## config.mk

```make
export PLATFORM = asap7
export DESIGN_NAME = wb_lsu_flat
export DESIGN_NICKNAME = d
export VERILOG_FILES = /design/src/rtl/wb_lsu_if.sv /design/src/rtl/wb_lsu.sv /design/src/flat_wrapper.sv
export SDC_FILE = /design/constraint.sdc
export NUM_CORES = 1
export LEC_CHECK = 0
export BUFFER_PORTS_ARGS = -buffer_cell BUFx2_ASAP7_75t_R
export CAP_MARGIN = 20
export CORE_UTILIZATION = 50
export CORNER = TC
export CTS_CLUSTER_DIAMETER = 25
export DETAILED_ROUTE_END_ITERATION = 12
export PLACE_DENSITY = 0.72
export SLEW_MARGIN = 25
export SYNTH_ARGS = -nofsm -noshare
export SYNTH_HDL_FRONTEND = slang
export SYNTH_SLANG_ARGS = --single-unit
```

## constraint.sdc

```tcl
# times in ps, capacitances in fF
create_clock -name clk_i -period 864 [get_ports clk_i]
set_input_delay 129.6 -clock clk_i [delete_from_list [all_inputs] [get_ports clk_i]]
set_output_delay 129.6 -clock clk_i [all_outputs]
set_load 2 [all_outputs]
```

## src/rtl/wb_lsu_if.sv

```systemverilog
// wb_lsu_if: bundles the load/store unit's CPU-side request/response handshake and its
// Wishbone classic master bus.
//   modport master : the load/store unit (drives req_ready, resp_*, cyc/stb/we/adr/sel/dat_o)
//   modport slave  : the environment, i.e. the CPU stage plus the Wishbone slave
//                    (drives req_*, dat_i, ack_i/err_i/rty_i)
interface wb_lsu_if;
   logic        req_valid_i;
   logic        req_ready_o;
   logic        req_we_i;
   logic [2:0]  req_funct3_i;
   logic [31:0] req_addr_i;
   logic [31:0] req_wdata_i;
   logic        resp_valid_o;
   logic [31:0] resp_rdata_o;
   logic        resp_err_o;
   logic        resp_misaligned_o;
   logic        cyc_o;
   logic        stb_o;
   logic        we_o;
   logic [31:0] adr_o;
   logic [3:0]  sel_o;
   logic [31:0] dat_o;
   logic [31:0] dat_i;
   logic        ack_i;
   logic        err_i;
   logic        rty_i;

   modport master (
      input  req_valid_i, req_we_i, req_funct3_i, req_addr_i, req_wdata_i,
      input  dat_i, ack_i, err_i, rty_i,
      output req_ready_o, resp_valid_o, resp_rdata_o, resp_err_o, resp_misaligned_o,
      output cyc_o, stb_o, we_o, adr_o, sel_o, dat_o
   );

   modport slave (
      output req_valid_i, req_we_i, req_funct3_i, req_addr_i, req_wdata_i,
      output dat_i, ack_i, err_i, rty_i,
      input  req_ready_o, resp_valid_o, resp_rdata_o, resp_err_o, resp_misaligned_o,
      input  cyc_o, stb_o, we_o, adr_o, sel_o, dat_o
   );
endinterface

```

## src/rtl/wb_lsu.sv

```systemverilog
// wb_lsu: RV32I load/store unit driving a Wishbone classic master. Word-crossing accesses
// are split into two bus phases, RTY is retried a bounded number of times per phase, and a
// stalled phase is aborted after TIMEOUT_CYCLES. Each accepted request yields exactly one
// resp_valid_o pulse.
// Ports:
//   clk_i  : clock, rising edge
//   rst_i  : asynchronous active-high reset
//   bus    : wb_lsu_if.master - request/response handshake and Wishbone master signals;
//            all Wishbone outputs and response outputs are registered
module wb_lsu #(
   parameter int unsigned TIMEOUT_CYCLES     = 255,
   parameter int unsigned MAX_RETRIES        = 3,
   parameter bit          SUPPORT_MISALIGNED = 1'b1
) (
   input logic      clk_i,
   input logic      rst_i,
   wb_lsu_if.master bus
);

   typedef enum logic [2:0] {StIdle, StPh0, StPh1, StRetry, StResp} state_e;

   localparam logic [31:0] TmoLast    = 32'(TIMEOUT_CYCLES - 1);
   localparam logic [31:0] MaxRetries = 32'(MAX_RETRIES);

   state_e      state_q, state_d;
   logic        ret_ph1_q, ret_ph1_d;  // phase to re-enter after RETRY
   logic [2:0]  f3_q, f3_d;
   logic [1:0]  off_q, off_d;
   logic [3:0]  hi_q, hi_d;           // byte lanes of the second word
   logic        cross_q, cross_d;
   logic [31:0] wd_hi_q, wd_hi_d;     // store data for the second word
   logic [31:0] word0_q, word0_d;     // first-word load data of a split access
   logic [31:0] retry_q, retry_d;
   logic [31:0] tmo_q, tmo_d;
   logic        cyc_q, cyc_d, stb_q, stb_d, we_q, we_d;
   logic [31:0] adr_q, adr_d, dat_q, dat_d, rdata_q, rdata_d;
   logic [3:0]  sel_q, sel_d;
   logic        rv_q, rv_d, err_q, err_d, mis_q, mis_d;

   logic [3:0]  size_mask;
   logic [7:0]  mask8;
   logic [63:0] wd64;
   logic        legal;
   logic        finish, fail;

   // Shift the word pair right by the byte offset, then truncate and extend to the size.
   function automatic logic [31:0] load_ext(input logic [63:0] pair, input logic [1:0] off,
                                            input logic [2:0] f3);
      logic [31:0] sh;
      sh = 32'(pair >> {off, 3'b000});
      case (f3[1:0])
         2'b00:   load_ext = {{24{sh[7] & ~f3[2]}}, sh[7:0]};
         2'b01:   load_ext = {{16{sh[15] & ~f3[2]}}, sh[15:0]};
         default: load_ext = sh;
      endcase
   endfunction

   always_comb begin
      state_d   = state_q;
      ret_ph1_d = ret_ph1_q;
      f3_d      = f3_q;
      off_d     = off_q;
      hi_d      = hi_q;
      cross_d   = cross_q;
      wd_hi_d   = wd_hi_q;
      word0_d   = word0_q;
      retry_d   = retry_q;
      tmo_d     = tmo_q;
      cyc_d     = cyc_q;
      stb_d     = stb_q;
      we_d      = we_q;
      adr_d     = adr_q;
      sel_d     = sel_q;
      dat_d     = dat_q;
      rv_d      = rv_q;
      rdata_d   = rdata_q;
      err_d     = err_q;
      mis_d     = mis_q;
      finish    = 1'b0;
      fail      = 1'b0;

      case (bus.req_funct3_i[1:0])
         2'b00:   size_mask = 4'b0001;
         2'b01:   size_mask = 4'b0011;
         default: size_mask = 4'b1111;
      endcase
      mask8 = {4'b0000, size_mask} << bus.req_addr_i[1:0];
      wd64  = {32'h0, bus.req_wdata_i} << {bus.req_addr_i[1:0], 3'b000};
      if (bus.req_we_i) legal = ~bus.req_funct3_i[2] & (bus.req_funct3_i[1:0] != 2'b11);
      else              legal = (bus.req_funct3_i[1:0] != 2'b11) &
                                ~(bus.req_funct3_i[2] & bus.req_funct3_i[1]);

      unique case (state_q)
         StIdle: begin
            if (bus.req_valid_i) begin
               f3_d    = bus.req_funct3_i;
               off_d   = bus.req_addr_i[1:0];
               hi_d    = mask8[7:4];
               cross_d = |mask8[7:4];
               wd_hi_d = wd64[63:32];
               we_d    = bus.req_we_i;
               adr_d   = {bus.req_addr_i[31:2], 2'b00};
               sel_d   = mask8[3:0];
               dat_d   = wd64[31:0];
               retry_d = '0;
               tmo_d   = '0;
               if (!legal) begin
                  finish = 1'b1;
                  fail   = 1'b1;
               end else if ((|mask8[7:4]) && !SUPPORT_MISALIGNED) begin
                  finish = 1'b1;
                  fail   = 1'b1;
                  mis_d  = 1'b1;
               end else begin
                  state_d = StPh0;
                  cyc_d   = 1'b1;
                  stb_d   = 1'b1;
               end
            end
         end
         StPh0, StPh1: begin
            if (bus.err_i) begin
               finish = 1'b1;
               fail   = 1'b1;
            end else if (bus.ack_i) begin
               if (state_q == StPh0 && cross_q) begin
                  // Bus stays owned; address, lanes and data move to the second word.
                  state_d = StPh1;
                  word0_d = bus.dat_i;
                  adr_d   = adr_q + 32'd4;
                  sel_d   = hi_q;
                  dat_d   = wd_hi_q;
                  retry_d = '0;
                  tmo_d   = '0;
               end else begin
                  finish  = 1'b1;
                  rdata_d = we_q ? 32'h0 :
                            load_ext((state_q == StPh1) ? {bus.dat_i, word0_q} : {32'h0, bus.dat_i},
                                     off_q, f3_q);
               end
            end else if (bus.rty_i) begin
               if (retry_q == MaxRetries) begin
                  finish = 1'b1;
                  fail   = 1'b1;
               end else begin
                  state_d   = StRetry;
                  ret_ph1_d = (state_q == StPh1);
                  retry_d   = retry_q + 32'd1;
                  tmo_d     = '0;
                  cyc_d     = 1'b0;
                  stb_d     = 1'b0;
               end
            end else if (TIMEOUT_CYCLES != 0 && tmo_q == TmoLast) begin
               finish = 1'b1;
               fail   = 1'b1;
            end else begin
               tmo_d = tmo_q + 32'd1;
            end
         end
         StRetry: begin
            state_d = ret_ph1_q ? StPh1 : StPh0;
            cyc_d   = 1'b1;
            stb_d   = 1'b1;
            tmo_d   = '0;
         end
         StResp: begin
            state_d = StIdle;
            rv_d    = 1'b0;
            err_d   = 1'b0;
            mis_d   = 1'b0;
            rdata_d = '0;
         end
         default: state_d = StIdle;
      endcase

      if (finish) begin
         state_d = StResp;
         cyc_d   = 1'b0;
         stb_d   = 1'b0;
         we_d    = 1'b0;
         rv_d    = 1'b1;
         err_d   = fail;
         if (fail) rdata_d = '0;
      end
   end

   always_ff @(posedge clk_i or posedge rst_i) begin
      if (rst_i) begin
         state_q   <= StIdle;
         ret_ph1_q <= 1'b0;
         f3_q      <= '0;
         off_q     <= '0;
         hi_q      <= '0;
         cross_q   <= 1'b0;
         wd_hi_q   <= '0;
         word0_q   <= '0;
         retry_q   <= '0;
         tmo_q     <= '0;
         cyc_q     <= 1'b0;
         stb_q     <= 1'b0;
         we_q      <= 1'b0;
         adr_q     <= '0;
         sel_q     <= '0;
         dat_q     <= '0;
         rv_q      <= 1'b0;
         rdata_q   <= '0;
         err_q     <= 1'b0;
         mis_q     <= 1'b0;
      end else begin
         state_q   <= state_d;
         ret_ph1_q <= ret_ph1_d;
         f3_q      <= f3_d;
         off_q     <= off_d;
         hi_q      <= hi_d;
         cross_q   <= cross_d;
         wd_hi_q   <= wd_hi_d;
         word0_q   <= word0_d;
         retry_q   <= retry_d;
         tmo_q     <= tmo_d;
         cyc_q     <= cyc_d;
         stb_q     <= stb_d;
         we_q      <= we_d;
         adr_q     <= adr_d;
         sel_q     <= sel_d;
         dat_q     <= dat_d;
         rv_q      <= rv_d;
         rdata_q   <= rdata_d;
         err_q     <= err_d;
         mis_q     <= mis_d;
      end
   end

   assign bus.req_ready_o       = (state_q == StIdle);
   assign bus.resp_valid_o      = rv_q;
   assign bus.resp_rdata_o      = rdata_q;
   assign bus.resp_err_o        = err_q;
   assign bus.resp_misaligned_o = mis_q;
   assign bus.cyc_o             = cyc_q;
   assign bus.stb_o             = stb_q;
   assign bus.we_o              = we_q;
   assign bus.adr_o             = adr_q;
   assign bus.sel_o             = sel_q;
   assign bus.dat_o             = dat_q;

endmodule
```

## src/flat_wrapper.sv

```systemverilog
// flat-port wrapper written by rule: the top's interface ports become plain ports
module wb_lsu_flat 
#(
   parameter int unsigned TIMEOUT_CYCLES     = 255,
   parameter int unsigned MAX_RETRIES        = 3,
   parameter bit          SUPPORT_MISALIGNED = 1'b1
)
  (clk_i, rst_i, bus_req_valid_i, bus_req_we_i, bus_req_funct3_i, bus_req_addr_i, bus_req_wdata_i, bus_dat_i, bus_ack_i, bus_err_i, bus_rty_i, bus_req_ready_o, bus_resp_valid_o, bus_resp_rdata_o, bus_resp_err_o, bus_resp_misaligned_o, bus_cyc_o, bus_stb_o, bus_we_o, bus_adr_o, bus_sel_o, bus_dat_o);
  wb_lsu_if bus_i ();
  input logic clk_i;
  input logic rst_i;
  input wire logic [$bits(bus_i.req_valid_i)-1:0] bus_req_valid_i;
  input wire logic [$bits(bus_i.req_we_i)-1:0] bus_req_we_i;
  input wire logic [$bits(bus_i.req_funct3_i)-1:0] bus_req_funct3_i;
  input wire logic [$bits(bus_i.req_addr_i)-1:0] bus_req_addr_i;
  input wire logic [$bits(bus_i.req_wdata_i)-1:0] bus_req_wdata_i;
  input wire logic [$bits(bus_i.dat_i)-1:0] bus_dat_i;
  input wire logic [$bits(bus_i.ack_i)-1:0] bus_ack_i;
  input wire logic [$bits(bus_i.err_i)-1:0] bus_err_i;
  input wire logic [$bits(bus_i.rty_i)-1:0] bus_rty_i;
  output wire logic [$bits(bus_i.req_ready_o)-1:0] bus_req_ready_o;
  output wire logic [$bits(bus_i.resp_valid_o)-1:0] bus_resp_valid_o;
  output wire logic [$bits(bus_i.resp_rdata_o)-1:0] bus_resp_rdata_o;
  output wire logic [$bits(bus_i.resp_err_o)-1:0] bus_resp_err_o;
  output wire logic [$bits(bus_i.resp_misaligned_o)-1:0] bus_resp_misaligned_o;
  output wire logic [$bits(bus_i.cyc_o)-1:0] bus_cyc_o;
  output wire logic [$bits(bus_i.stb_o)-1:0] bus_stb_o;
  output wire logic [$bits(bus_i.we_o)-1:0] bus_we_o;
  output wire logic [$bits(bus_i.adr_o)-1:0] bus_adr_o;
  output wire logic [$bits(bus_i.sel_o)-1:0] bus_sel_o;
  output wire logic [$bits(bus_i.dat_o)-1:0] bus_dat_o;
  assign bus_i.req_valid_i = bus_req_valid_i;
  assign bus_i.req_we_i = bus_req_we_i;
  assign bus_i.req_funct3_i = bus_req_funct3_i;
  assign bus_i.req_addr_i = bus_req_addr_i;
  assign bus_i.req_wdata_i = bus_req_wdata_i;
  assign bus_i.dat_i = bus_dat_i;
  assign bus_i.ack_i = bus_ack_i;
  assign bus_i.err_i = bus_err_i;
  assign bus_i.rty_i = bus_rty_i;
  assign bus_req_ready_o = bus_i.req_ready_o;
  assign bus_resp_valid_o = bus_i.resp_valid_o;
  assign bus_resp_rdata_o = bus_i.resp_rdata_o;
  assign bus_resp_err_o = bus_i.resp_err_o;
  assign bus_resp_misaligned_o = bus_i.resp_misaligned_o;
  assign bus_cyc_o = bus_i.cyc_o;
  assign bus_stb_o = bus_i.stb_o;
  assign bus_we_o = bus_i.we_o;
  assign bus_adr_o = bus_i.adr_o;
  assign bus_sel_o = bus_i.sel_o;
  assign bus_dat_o = bus_i.dat_o;
  wb_lsu #(.TIMEOUT_CYCLES(TIMEOUT_CYCLES), .MAX_RETRIES(MAX_RETRIES), .SUPPORT_MISALIGNED(SUPPORT_MISALIGNED)) u_core (.clk_i(clk_i), .rst_i(rst_i), .bus(bus_i));
endmodule
```

Word level (Yosys, flattened, before mapping)
Index checks and enable logic that the tools add are counted.
- bits in registers: 246
- bits in latches: 0
- bits in writable memories: 0
- ROM bits: 0
- input port bits: 106
- output and inout port bits: 107
- memories: 0
- add/subtract/negate cells: 3
- multiply operators: 0
- div/mod/pow operators: 0
- order comparisons: 0
- equal/unequal tests: 27
- shift-type cells: 3
- multiplexer cells: 75
- bitwise gates (word level): 11
- reduce and logical (&&, ||, !) cells: 21
- operator list (operator ; number):
    32-bit two-way mux ; 25
    32-bit case mux with 2 select lines ; 5
    32-bit case mux with 3 select lines ; 1
    32-bit by 1-bit adder with 32-bit output, second input constant ; 2
    64-bit two-way mux ; 1
    32-bit by 5-bit left shift with 64-bit output ; 1
    64-bit by 5-bit right shift with 32-bit output ; 1
    32-bit by 3-bit adder with 32-bit output, second input constant ; 1
    32-bit by 2-bit equality test with 1-bit output, second input constant ; 1
    32-bit by 8-bit equality test with 1-bit output, second input constant ; 1
    1-bit two-way mux ; 24
    3-bit two-way mux ; 8
    3-bit by 2-bit != test with 1-bit output, second input constant ; 6
    6-bit AND reduction ; 3
    4-bit two-way mux ; 4
    4-bit case mux with 2 select lines ; 2
    5-bit AND reduction ; 2
    3-bit case mux with 3 select lines ; 1
    2-bit != test, second input constant ; 4
    4-bit by 3-bit != test with 1-bit output, second input constant ; 2
    4-bit != test, second input constant ; 2
    2-bit nonzero test ; 4
    4-bit by 2-bit left shift with 8-bit output ; 1
    7-bit AND reduction ; 1
    22 further kinds ; 37

Longest topological paths before layout
Gate-level depths: netlist of the first run.
- depth in word-level cells: 12
- gate-level depth with buffers: 10

Worst setup path after synthesis of the first run
OpenSTA, ideal clock, no wires.
- path kind: register to register
- start: register u_core.tmo_q[4]
- end: register u_core.tmo_q[24]
- arrival: 405.5 ps
- slack: 439.8 ps
- cell stages (with the launch flop): 9
- cell sequence: DFFASRHQNx1 -> OR4x1 -> OR5x1 -> OR3x1 -> OR4x1 -> OR5x1 -> BUFx2 -> XOR2x2 -> AND2x2
- cells in the longest elaborated chain, start to end: 6
- elaborated cells between the ends (all ways): 9
- classes of those cells: add/sub (1); eq/ne (2); mux (5); reduce/logical (1)
- RTL lines (item ; RTL line ; text):
    start, declared ; wb_lsu.sv:34 ; logic [31:0] tmo_q, tmo_d;
    start signal, assigned ; wb_lsu.sv:219 ; tmo_q <= tmo_d;
    32-bit by 1-bit adder with 32-bit output ; wb_lsu.sv:157 ; tmo_d = tmo_q + 32'd1;
    32-bit two-way mux ; wb_lsu.sv:153 ; end else if (TIMEOUT_CYCLES != 0 && tmo_q == TmoLast) begin
    32-bit two-way mux ; wb_lsu.sv:141 ; end else if (bus.rty_i) begin
    32-bit two-way mux ; wb_lsu.sv:125 ; end else if (bus.ack_i) begin
    32-bit two-way mux ; wb_lsu.sv:122 ; if (bus.err_i) begin
    32-bit case mux with 3 select lines ; wb_lsu.sv:93 ; unique case (state_q)
Parallel ways exist; a longest one is shown, timed or not. The select of a mux whose other input is x is not followed.
A chain may end at the register's enable or synchronous reset.

Worst setup path in the final report of the first run
- start: register u_core.state_q[0]
- end: register u_core.sel_q[2] (netlist: u_core.bus.sel_o[2])
- cells in the longest elaborated chain, start to end: 4
- elaborated cells between the ends (all ways): 12
- classes of those cells: eq/ne (6); mux (1); reduce/logical (5)
- RTL lines (item ; RTL line ; text):
    start, declared ; wb_lsu.sv:25 ; state_e state_q, state_d;
    start signal, assigned ; wb_lsu.sv:189 ; state_q <= StIdle;
    start signal, assigned ; wb_lsu.sv:210 ; state_q <= state_d;
    3-bit by 2-bit equality test with 1-bit output or 3-bit by 1-bit equality test with 1-bit output (tied branches) ; wb_lsu.sv:93, wb_lsu.sv:126 ;
    2-bit OR reduction or 1-bit logical AND (tied branches) ; wb_lsu.sv:93, wb_lsu.sv:126 ;
    2-bit by 1-bit != test with 1-bit output (no source line) (tied with other cells) ; -- ;
    5-bit AND reduction (no source line) ; -- ;
    end signal, assigned ; wb_lsu.sv:224 ; sel_q <= sel_d;
    end, declared ; wb_lsu.sv:37 ; logic [3:0] sel_q, sel_d;
Parallel ways exist; a longest one is shown, timed or not.

==> results of run 1 <==
cells in the final DEF, fill, tap and decap left out, drive strengths merged, types with 2 or more instances in the layout:
master / Yosys / final
AND2: 62 / 62
AND3: 61 / 61
AND4: 31 / 31
AND5: 9 / 9
AO21: 154 / 154
AO211: 8 / 8
AO22: 25 / 25
AO221: 36 / 36
AO31: 2 / 2
AO32: 27 / 27
AOI21: 57 / 57
AOI211: 15 / 15
AOI22: 3 / 3
BUF: 126 / 284
DFFASRHQN: 234 / 234
INV: 201 / 204
NAND2: 101 / 101
NAND3: 2 / 2
NOR2: 30 / 30
NOR3: 3 / 3
OA21: 126 / 126
OA211: 45 / 45
OA31: 3 / 3
OAI21: 50 / 50
OAI22: 2 / 2
OR2: 57 / 57
OR3: 90 / 90
OR4: 22 / 22
OR5: 16 / 16
TIEHI: 1 / 234
TIELO: 1 / 3
XOR2: 16 / 16
layer usage:
| metal | part of all wire | GRT usage | up-vias |
|---|---|---|---|
| M1 | - | - | 6184 |
| M5 | 0.040 | 0.02829 | 2 |
| M3 | 0.47 | 0.2286 | 1405 |
| M2 | 0.36 | 0.3082 | 9563 |
| M7 | 0 | 0 | - |
| M4 | 0.13 | 0.02808 | 216 |
| M6 | 0.00019 | 0 | 0 |
cells in the mapped netlist, types with 2 or more instances:
master and instances:
OR5x1 15, INVx1 200, AOI22x1 3, AO211x2 8, AND4x1 31, NAND3x1 2
AO32x1 27, AOI21x1 57, AO22x1 25, NOR2x1 30, AO21x1 154, AO31x2 2
DFFASRHQNx1 234, OA21x2 126, NOR3x1 3, AO221x1 36, BUFx2 125, OAI21x1 50
XOR2x2 16, OA31x2 3, NAND2x1 101, AND2x2 62, OR2x2 56, AND3x1 61
OR4x1 21, AOI211x1 15, OA211x2 45, AND5x1 9, OAI22x1 2, OR3x1 89
registers in the layout, summed over array words and instances (netlist names):
name / count
u_core.bus.dat_o: 32
u_core.bus.resp_rdata_o: 32
u_core.retry_q: 32
u_core.tmo_q: 32
u_core.word0_q: 32
u_core.bus.adr_o: 30
u_core.wd_hi_q: 24
u_core.bus.sel_o: 4
u_core.f3_q: 3
u_core.hi_q: 3
u_core.state_q: 3
u_core.off_q: 2
u_core.bus.resp_err_o: 1
u_core.bus.resp_valid_o: 1
u_core.bus.stb_o: 1
u_core.bus.we_o: 1
u_core.ret_ph1_q: 1
through the flow:
stage / setup slack (ps) / total power, mW / utilization / cell area (um2)
2_1_floorplan: 90.18 / 1.379 / - / 226.6
3_3_place_gp: 279.9 / 1.512 / 0.5603 / 238.4
3_5_place_dp: 272.1 / 1.522 / 0.5603 / 238.4
4_1_cts: 263.9 / 1.824 / 0.5802 / 246.9
5_1_grt: 231.8 / 1.915 / 0.5849 / 248.9
6_report: 245.3 / 1.848 / 0.5849 / 248.9
power by group:
group          internal, mW  total, mW  switching, mW
registers             0.430      0.521         0.0912
logic                 0.455       1.02          0.568
clock network         0.183      0.303          0.120
total                  1.07       1.85          0.780
worst max-delay path by stage:
stage          cells after the start                               end  slack, ps                          start
3_3_place_gp                       8   u_core.bus.sel_o[2]$_DFFE_PP0P_        280  u_core.state_q[0]$_DFFE_PP0P_
5_1_grt                            8   u_core.bus.sel_o[2]$_DFFE_PP0P_        232  u_core.state_q[0]$_DFFE_PP0P_
3_5_place_dp                       8   u_core.bus.sel_o[2]$_DFFE_PP0P_        272  u_core.state_q[0]$_DFFE_PP0P_
4_1_cts                            8   u_core.bus.sel_o[2]$_DFFE_PP0P_        264  u_core.state_q[0]$_DFFE_PP0P_
6_report                           8   u_core.bus.sel_o[2]$_DFFE_PP0P_        245  u_core.state_q[0]$_DFFE_PP0P_
2_1_floorplan                      1  u_core.bus.adr_o[10]$_DFFE_PP0P_         90                          rst_i
area by class of cell:
class                      count  area [um2]
fill                        2324       176.6
multi-input combinational   1056       109.4
sequential                   234       88.70
timing repair buffer         235       18.62
tie                          237       10.37
inverter                     201       8.850
clock buffer                  49       8.223
tap                          152       4.432
clock inverter                 3      0.2333
kinds of logic (layout without fill, tap and decap cells):
group	count (synthesis)	in the layout
AOI/OAI and AO/OA	555	555
xor gates and xnor gates	17	17
buffers and inverters	327	488
DFF	234	234
other	2	237
and+or+nand+nor	484	484
==> metrics.md, run 1 <==
| Metric | Value |
|---|---|
| Status | finished clean |
| 1st-pass router iterations | 4 |
| Worst Tran Pin Value | about 230 ps |
| Slew HR | 0.2814 |
| Vias in the first global route | between 10000 and 15000 |
| Starting DRT DRC Count | about 430 |
| CTS Buf Count | 29 |
| F_max | ~1.6 GHz |
| Compound-cell area share of the yosys netlist | 0.2886 |
| Mapped Cells | approximately 1600 |
| # IOs | 213 |
| Yosys cell types | slightly above 40 |
| M4 WL | 694 um |
| Max-slew violation count | 0 |
| Wire per inst | 2.471 um |
| Core area | approximately 430 um2 |
| Fin Setup TNS | 0 ps |
| Input/output buffers | between 200 and 250 |
| GP Congestion | roughly 0.6 |
| Largest net degree at the start of global routing | 80 |
| Crit path largest cell delay | around 130 ps |
| Dpl hpwl | approximately 3800 um |
| CTS tree | done |
| CP Cell Sequence | XOR2x2 > AND3x1 > AO221x1 > BUFx3 > NOR2x1 > BUFx3 > OA211x2 > AOI21x1 |
| M2 WL | between 1500 and 2000 um |
| Clk pin slew, worst setup/hold paths | 17 ps |
| Worst r2r src | u_core.state_q[0]$_DFFE_PP0P_ |
| Total congestion overflow | 0 |
| Share of cells above drive strength 1 | 0.3042 |
| Hold_ws | 46.69 ps |
| Vias per cell | about 8.0 |
| Buf/Inv on CP | 2 |
| Worst Hold Class | input pin to register |
| Min cycle time layout | about 620 ps |
| LEAKAGE | between 150 and 200 nW |
| Antenna Nets Post-Route | 0 |
| Worst skew pair latency | between 100 and 150 ps |
| Startpoint Class | register |
| Slowest cell on the critical path | DFFASRHQNx1 |
| R2r setup slk | between 200 and 250 ps |
| Rows | between 70 and 80 |
| Area contributors post-synth | DFFASRHQNx1 (41%), AO21x1 (6.2%), OA21x2 (5.9%) |
| Crit path required time | around 950 ps |
| CTS Root Cell | BUFx4 |
| Area leader, netlist | DFFASRHQNx1 |
| Yosys reg bits | approximately 230 |
| Final cell count without fillers | ~2200 |
| RR Endpoint | u_core.bus.sel_o[2]$_DFFE_PP0P_ |
| Worst-case reg-to-reg path depth | 8 |
| Fin. Hold Viols | 0 |
| Die H | ~23 um |
| Total die area | 519.7 um2 |
| Arr. time, crit path | about 700 ps |
| Final nets | 2100 |
| # hold bufs at CTS | 0 |
| Synthesized-area fraction occupied by and/or/nand/nor cells | 0.2047 |
| CP max FO | roughly 60 |
| Synth-to-Final Area Change | 15.06% |
| Die W | between 20 and 25 um |
| Hold Startpoint | bus_req_wdata_i[30] |
| PostCTS Resize Cnt | 0 |
| RSZ-0062 raised after global routing | no |
| Ys Warns | 1 |
| Share of the synthesized area in the top cell type | 0.4101 |
| CP Class | register to register |
| Top FF cell, synth | DFFASRHQNx1 |
| Xor and xnor area share after synthesis | 0.01261 |
| Worst IR drop on VDD | ~0.0028 V |
| H-tree depth | 1 |
| Mean Syn Cell Area | around 0.13 um2 |
| Sequential area share after synthesis | 0.4101 |
| Adder-cell share of the synthesized area | 0 |
| Final period utilization | 0.7161 |
| Post CTS Setup Buffer Count | 0 |
| Ant diodes | 0 |
| Routed wire length | 5354 um |
| Crit. End Element | register |
| Final setup viols | 0 |
| CTS Buffer Depth | 3 |
| Hold Path End | u_core.wd_hi_q[22]$_DFFE_PP0P_ |
| WL M3 | between 2000 and 2500 um |
| Via count | between 15000 and 20000 |
| Post-synth ARST share | 1.000 |
| Initial core utilization | 0.5083 |
| Delay-heaviest family, CP | compound AO/OA/AOI/OAI gates |
| All-layer global routing usage | 0.1203 |
| Max-cap viol count | 0 |
| Synthesized area | 216.3 um2 |
| # placed instances | about 2100 |
| First-pass GRT wire length | between 8000 and 9000 um |
| Largest family of logic cells by synthesized area | compound AO/OA/AOI/OAI gates |
| Most used cell, CP | BUFx3 |
| Final Skew | between 7 and 8 ps |
| DR DRC count | 0 |
| Hold Path Depth | 2 |
| Clk sink count | 234 |
| Pwr/cell area | ~7400 nW/um2 |
(Power assumes the default switching activity.)
==> run 2: changes to the inputs <==
--- a/config.mk
+++ b/config.mk
@@ -5,13 +5,14 @@
 export SDC_FILE = /design/constraint.sdc
 export NUM_CORES = 1
 export LEC_CHECK = 0
+export ABC_AREA = 1
 export BUFFER_PORTS_ARGS = -buffer_cell BUFx2_ASAP7_75t_R
 export CAP_MARGIN = 20
 export CORE_UTILIZATION = 50
 export CORNER = TC
 export CTS_CLUSTER_DIAMETER = 25
 export DETAILED_ROUTE_END_ITERATION = 12
-export PLACE_DENSITY = 0.72
+export PLACE_DENSITY = 0.74
 export SLEW_MARGIN = 25
 export SYNTH_ARGS = -nofsm -noshare
 export SYNTH_HDL_FRONTEND = slang
==> constraint.sdc (replaced) <==
# times in ps, capacitances in fF
create_clock -name clk_i -period 515 [get_ports clk_i]
set_input_delay 77.25 -clock clk_i [delete_from_list [all_inputs] [get_ports clk_i]]
set_output_delay 77.25 -clock clk_i [all_outputs]
set_load 2 [all_outputs]
==> run 2 against run 1 <==
- clock-buffer cell count is 30 lower
- routed wire length increased by 3.6%
- fmax increased by 25%
- global-route usage shrank 0.41 points
- final cell count increased by 13%
- non-clock buffer count is 2 higher
- total power is 52% higher
- largest power group unchanged
==> metrics.md, run 2 <==
| Metric | Value |
|---|---|
| Vias per cell | between 7 and 8 |
| Wire per inst | 2.261 um |
| First-pass GRT wire length | 8693 um |
| CP max FO | 30 |
| Starting DRT DRC Count | 397 |
| Slowest cell on the critical path | DFFASRHQNx1 |
| Share of the synthesized area in the top cell type | 0.3704 |
| Die H | roughly 24 um |
| CP Cell Sequence | NAND2x2 > NOR2x2 > NOR2x2 > NOR2x2 > NAND2x1 > NOR2x2 > NOR2x1 > INVx2 > BUFx3 > AOI21x1 |
| Synthesized area | 239.5 um2 |
| PostCTS Resize Cnt | 0 |
| GP Congestion | about 0.6 |
| Top post-synthesis cells by count | INVx1 (265), AO21x1 (236), DFFASRHQNx1 (234) |
| Max-cap viol count | 0 |
| M2 WL | between 2000 and 2500 um |
| Worst Hold Class | input pin to register |
| Top FF cell, synth | DFFASRHQNx1 |
| Yosys reg bits | 234 |
| RSZ-0062 raised after global routing | no |
| Arr. time, crit path | 553 ps |
| Ys Warns | 1 |
| Hold Path Depth | 3 |
| CTS tree | done |
| Worst Tran Pin Value | roughly 230 ps |
| Status | finished clean |
| Final setup viols | 0 |
| F_max | slightly above 2 GHz |
| Post-Place Worst Slack | -3.905 ps |
| Top-count cell post-synth | INVx1 |
| Startpoint Class | register |
| Worst IR drop on VDD | just under 0.005 V |
| 1st-pass router iterations | 4 |
| Fin Setup TNS | 0 ps |
| Commonest non-fill, non-tap cells in the layout | INVx1 (261), AO21x1 (236), DFFASRHQNx1 (234), TIEHIx1 (234), NAND2x1 (227) |
| Pwr/cell area | approximately 10000 nW/um2 |
| Final period utilization | 0.9644 |
| Mapped Cells | ~1900 |
| Sequential area share after synthesis | 0.3704 |
| Yosys cell types | 43 |
| Max-slew violation count | 0 |
| CTS Buf Count | 15 |
| Share of cells above drive strength 1 | 0.2259 |
| Area leader, netlist | DFFASRHQNx1 |
| Area contributors post-synth | DFFASRHQNx1 (37%), AO21x1 (8.6%), NAND2x1 (8.3%) |
| All-layer global routing usage | 0.1162 |
| Final cell count without fillers | about 2500 |
| Post-synth ARST share | 1.000 |
| LEAKAGE | between 150 and 200 nW |
| Commonest non-fill, non-tap cell in the layout | INVx1 |
| Slew HR | 0.2739 |
| # placed instances | around 2400 |
| CP Class | register to register |
| Most used cell, CP | NOR2x2 |
| RR Endpoint | u_core.bus.resp_rdata_o[29]$_DFF_PP0_ |
| Ant diodes | 0 |
| Via count | ~18000 |
| Tot Pwr | 2.804 mW |
| Hold Startpoint | bus_req_addr_i[12] |
| Vias in the first global route | about 16000 |
| Worst r2r src | u_core.state_q[2]$_DFFE_PP0P_ |
| Mean Syn Cell Area | around 0.13 um2 |
| Crit path required time | approximately 570 ps |
| Fin. Hold Viols | 0 |
| Die W | 23.89 um |
| Initial core utilization | 0.5083 |
| DR DRC count | 0 |
| Routed wire length | ~5500 um |
| H-tree depth | 1 |
| Dpl hpwl | between 4000 and 5000 um |
| Worst skew pair latency | between 80 and 90 ps |
| Final nets | roughly 2400 |
| Clk sink count | roughly 230 |
| CTS Buffer Depth | 3 |
| Fin worst setup slack | 18.32 ps |
| Hold_ws | between 10 and 15 ps |
| M4 WL | about 730 um |
| Clk pin slew, worst setup/hold paths | roughly 18 ps |
| Antenna Nets Post-Route | 0 |
| Worst-case reg-to-reg path depth | 10 |
| Hold Path End | u_core.bus.adr_o[12]$_DFFE_PP0P_ |
| Total die area | around 570 um2 |
| # IOs | roughly 210 |
| Final Skew | 8.063 ps |
| Crit. End Element | register |
| Min cycle time layout | between 400 and 500 ps |
| Input/output buffers | about 210 |
| Crit path largest cell delay | between 80 and 90 ps |
| Total congestion overflow | 0 |
| Largest net degree at the start of global routing | 77 |
| WL M3 | approximately 2600 um |
| Rows | 80 |
| CTS Root Cell | BUFx8 |
| Core area | between 400 and 500 um2 |
| R2r setup slk | roughly 18 ps |
| Synth-to-Final Area Change | 12.32% |
run 2: cell type report:
class / count / area [um2]
inverter: 269 / 11.97
multi-input combinational: 1292 / 129.9
clock inverter: 5 / 0.3791
tie: 237 / 10.37
fill: 2579 / 202.2
tap: 160 / 4.666
timing repair buffer: 237 / 18.02
clock buffer: 19 / 5.030
sequential: 234 / 88.70
run 2: timing repair:
| item | 4_1_cts | 5_1_grt |
|---|---|---|
| endpoints found under the hold margin | 0 | 1 |
| setup buffers | 2 | 0 |
| endpoints found under the setup margin | 40 | 0 |
| hold buffers | 0 | 1 |
run 2: worst max-delay path: cells and delay by family, from the launching register on:
family | cells | cell delay [ps]
compound gates | 1 | 28
buf+inv | 2 | 81
flops | 1 | 83
simple gates | 7 | 260
run 2: kinds of logic (layout without fill, tap and decap cells):
logic type	count (synthesis)	count (layout)	share of synthesized area
buf+inv	384	530	0.08699
simple gates	660	660	0.2549
other cells	2	237	0.0003653
flops	234	234	0.3704
xor+xnor	24	24	0.01607
compound gates	608	608	0.2713
run 2: worst max-delay path by stage:
stage | to | cells past startpoint | from | slack, ps
2_1_floorplan | u_core.bus.adr_o[10]$_DFFE_PP0P_ | 1 | rst_i | 124
3_3_place_gp | u_core.tmo_q[21]$_DFFE_PP0P_ | 9 | u_core.state_q[2]$_DFFE_PP0P_ | 7
3_5_place_dp | u_core.tmo_q[24]$_DFFE_PP0P_ | 10 | u_core.state_q[2]$_DFFE_PP0P_ | -4
4_1_cts | u_core.bus.resp_rdata_o[29]$_DFF_PP0_ | 10 | u_core.state_q[2]$_DFFE_PP0P_ | 24
5_1_grt | u_core.bus.resp_rdata_o[29]$_DFF_PP0_ | 10 | u_core.state_q[2]$_DFFE_PP0P_ | 1
6_report | u_core.bus.resp_rdata_o[29]$_DFF_PP0_ | 10 | u_core.state_q[2]$_DFFE_PP0P_ | 18
run 2: power breakdown:
group / internal [mW] / switching, mW / total, mW / leakage, nW
Sequential: 0.668 / 0.113 / 0.781 / 37.2
Clock: 0.209 / 0.194 / 0.403 / 8.19
Combinational: 0.615 / 1.00 / 1.62 / 145
Total: 1.49 / 1.31 / 2.80 / 191
run 2: per-layer routing:
metal / part of all wire / vias up / GRT usage
M2: 0.37 / 9993 / 0.2941
M3: 0.47 / 1274 / 0.2233
M5: 0.034 / 2 / 0.02459
M6: 0 / 0 / 0
M1: - / 6757 / -
M7: 0 / - / 0
M4: 0.13 / 147 / 0.02968
run 2: through the flow:
stage	area (um2)	util
2_1_floorplan	249.8	-
6_report	269.0	0.5709
4_1_cts	268.9	0.5707
3_3_place_gp	263.4	0.5589
3_5_place_dp	263.4	0.5589
5_1_grt	269.0	0.5709
==> run 3: changes to the inputs <==
--- a/config.mk
+++ b/config.mk
@@ -6,7 +6,7 @@
 export NUM_CORES = 1
 export LEC_CHECK = 0
 export ABC_AREA = 1
-export BUFFER_PORTS_ARGS = -buffer_cell BUFx2_ASAP7_75t_R
+export BUFFER_PORTS_ARGS = -buffer_cell BUFx3_ASAP7_75t_R
 export CAP_MARGIN = 20
 export CORE_UTILIZATION = 50
 export CORNER = TC
==> run 3 against run 2 <==
- sequential share of layout area decreased by 0.64 points
- worst setup slack worse by 4.9 ps
- fmax down 0.98%
- clock power is 12% higher
- critical path depth did not move
- combinational power is 3% higher
- total power increased by 3.5%
- die area stayed put
- clock-buffer cell count up 4
- final cell count rose by 0.37%
- largest cell class unchanged
==> metrics.md, run 3 (synthesis gave the netlist of run 2 again) <==
| Metric | Value |
|---|---|
| Total congestion overflow | 0 |
| DR DRC count | 0 |
| R2r setup slk | ~13 ps |
| Fin worst setup slack | around 13 ps |
| All-layer global routing usage | 0.1165 |
| Crit path capture | u_core.bus.resp_rdata_o[10]$_DFF_PP0_ |
| Rows | 80 |
| Max-slew violation count | 0 |
| Final cell count without fillers | 2462 |
| Antenna Nets Post-Route | 0 |
| Starting DRT DRC Count | about 420 |
| Clk sink count | between 200 and 250 |
| Dpl hpwl | a little over 4000 um |
| First-pass GRT wire length | 8691 um |
| Worst Hold Class | input pin to asynchronous set/reset pin |
| # placed instances | ~2400 |
| Worst-case reg-to-reg path depth | 10 |
| Post-Place Worst Slack | 10.91 ps |
| CTS Buffer Depth | 3 |
| Largest net degree at the start of global routing | between 100 and 150 |
| Ant diodes | 0 |
| 1st-pass router iterations | 4 |
| Final Skew | a little over 10 ps |
| CP max FO | 30 |
| LEAKAGE | just over 200 nW |
| Max-cap viol count | 0 |
| Via count | between 15000 and 20000 |
| Min cycle time layout | about 500 ps |
| # IOs | about 210 |
| CTS Buf Count | 16 |
| Total die area | 570.5 um2 |
| Worst skew pair latency | 88 ps |
| Worst Tran Pin Value | about 230 ps |
| Startpoint Class | register |
| F_max | 1.994 GHz |
| Worst IR drop on VDD | between 0.004 and 0.005 V |
| Wire per inst | around 2.3 um |
| Core area | around 470 um2 |
| H-tree depth | 1 |
| Clk pin slew, worst setup/hold paths | slightly below 20 ps |
| Vias in the first global route | between 15000 and 20000 |
| Commonest non-fill, non-tap cells in the layout | INVx1 (261), AO21x1 (236), DFFASRHQNx1 (234), TIEHIx1 (234), BUFx3 (232) |
| RR Endpoint | u_core.bus.resp_rdata_o[10]$_DFF_PP0_ |
| Synth-to-Final Area Change | 14.54% |
| CTS tree | done |
| Crit path from | u_core.state_q[2]$_DFFE_PP0P_ |
| Crit. End Element | register |
| Final period utilization | 0.9740 |
| Die W | approximately 24 um |
| Slew HR | 0.2738 |
| CTS Root Cell | BUFx8 |
| Vias per cell | between 7 and 8 |
| Input/output buffers | 209 |
| GP Congestion | around 0.57 |
| Fin. Hold Viols | 0 |
| Initial core utilization | 0.5083 |
| Fin Setup TNS | 0 ps |
| Arr. time, crit path | between 500 and 600 ps |
| Crit path required time | roughly 570 ps |
| Commonest non-fill, non-tap cell in the layout | INVx1 |
| Status | finished clean |
| Final nets | about 2400 |
| PostCTS Resize Cnt | 0 |
| Die H | around 24 um |
| Routed wire length | between 5000 and 6000 um |
| Final setup viols | 0 |
| Share of cells above drive strength 1 | 0.2289 |
| Worst r2r src | u_core.state_q[2]$_DFFE_PP0P_ |
| Pwr/cell area | roughly 11000 nW/um2 |
| CP Class | register to register |
==> run 3: changes by cell type in the layout (fill, tap and decap cells not counted), moves of 2 or more <==
cell	previous run	this run
BUFx3	21	232
BUFx24	0	2
BUFx2	211	3
BUFx8	4	7
INVx3	4	1
BUFx16f	12	14
==> run 3: metal layers <==
metal | GRT usage | routed length, um
M2 | 0.2957 | 2042
M3 | 0.2250 | 2629
M4 | 0.02893 | 720
M5 | 0.02226 | 183
M6 | 0.001531 | 8
M7 | 0 | 0
==> run 3: how the worst min path moves through the flow <==
stage                                      from                               endpoint  depth (start not counted)
2_1_floorplan   u_core.bus.adr_o[5]$_DFFE_PP0P_        u_core.bus.adr_o[5]$_DFFE_PP0P_                          1
3_3_place_gp   u_core.bus.adr_o[29]$_DFFE_PP0P_       u_core.bus.adr_o[29]$_DFFE_PP0P_                          1
6_report                                  rst_i  u_core.bus.resp_rdata_o[12]$_DFF_PP0_                          3
3_5_place_dp    u_core.bus.adr_o[5]$_DFFE_PP0P_        u_core.bus.adr_o[5]$_DFFE_PP0P_                          1
4_1_cts                      bus_req_addr_i[24]       u_core.bus.adr_o[24]$_DFFE_PP0P_                          3
5_1_grt                                   rst_i  u_core.bus.resp_rdata_o[12]$_DFF_PP0_                          3
==> run 3: power by group <==
part | switching, mW | internal (mW)
registers | 0.112 | 0.668
logic | 1.01 | 0.658
clock network | 0.207 | 0.242
total | 1.33 | 1.57
==> run 3: timing repair <==
item                                   CTS  global route
endpoints found under the hold margin    0             5
setup buffers                            0             4
setup endpoints to repair                0            57
hold buffers                             0             1
==> run 3: critical path, cell delays in order (launching register included) <==
cell	delay, ps
DFFASRHQNx1	81
NAND2x2	40
NOR2x2	37
NOR2x2	32
NOR2x2	49
NAND2x2	51
OAI21x1	25
NOR2x1	27
INVx2	24
BUFx3	58
AOI21x1	29
==> run 3: per-stage QoR <==
stage / util / hold WS (ps) / area [um2] / total power, mW
after floorplan: - / 55.19 / 249.8 / 2.160
after global placement: 0.5658 / 57.42 / 266.6 / 2.434
after detailed placement: 0.5658 / 57.18 / 266.6 / 2.448
after CTS: 0.5794 / 9.568 / 273.0 / 2.897
after global routing: 0.5822 / 1.435 / 274.3 / 3.003
final: 0.5822 / 5.678 / 274.3 / 2.902
==> run 3: area by class of cell <==
type	instances	area, um2
Clock inverter	5	0.5686
Sequential cell	234	88.70
Multi-Input combinational cell	1292	129.9
Clock buffer	23	5.861
Tap cell	160	4.666
Tie cell	237	10.37
Timing Repair Buffer	242	22.32
Inverter	269	11.97
Fill cell	2505	196.9
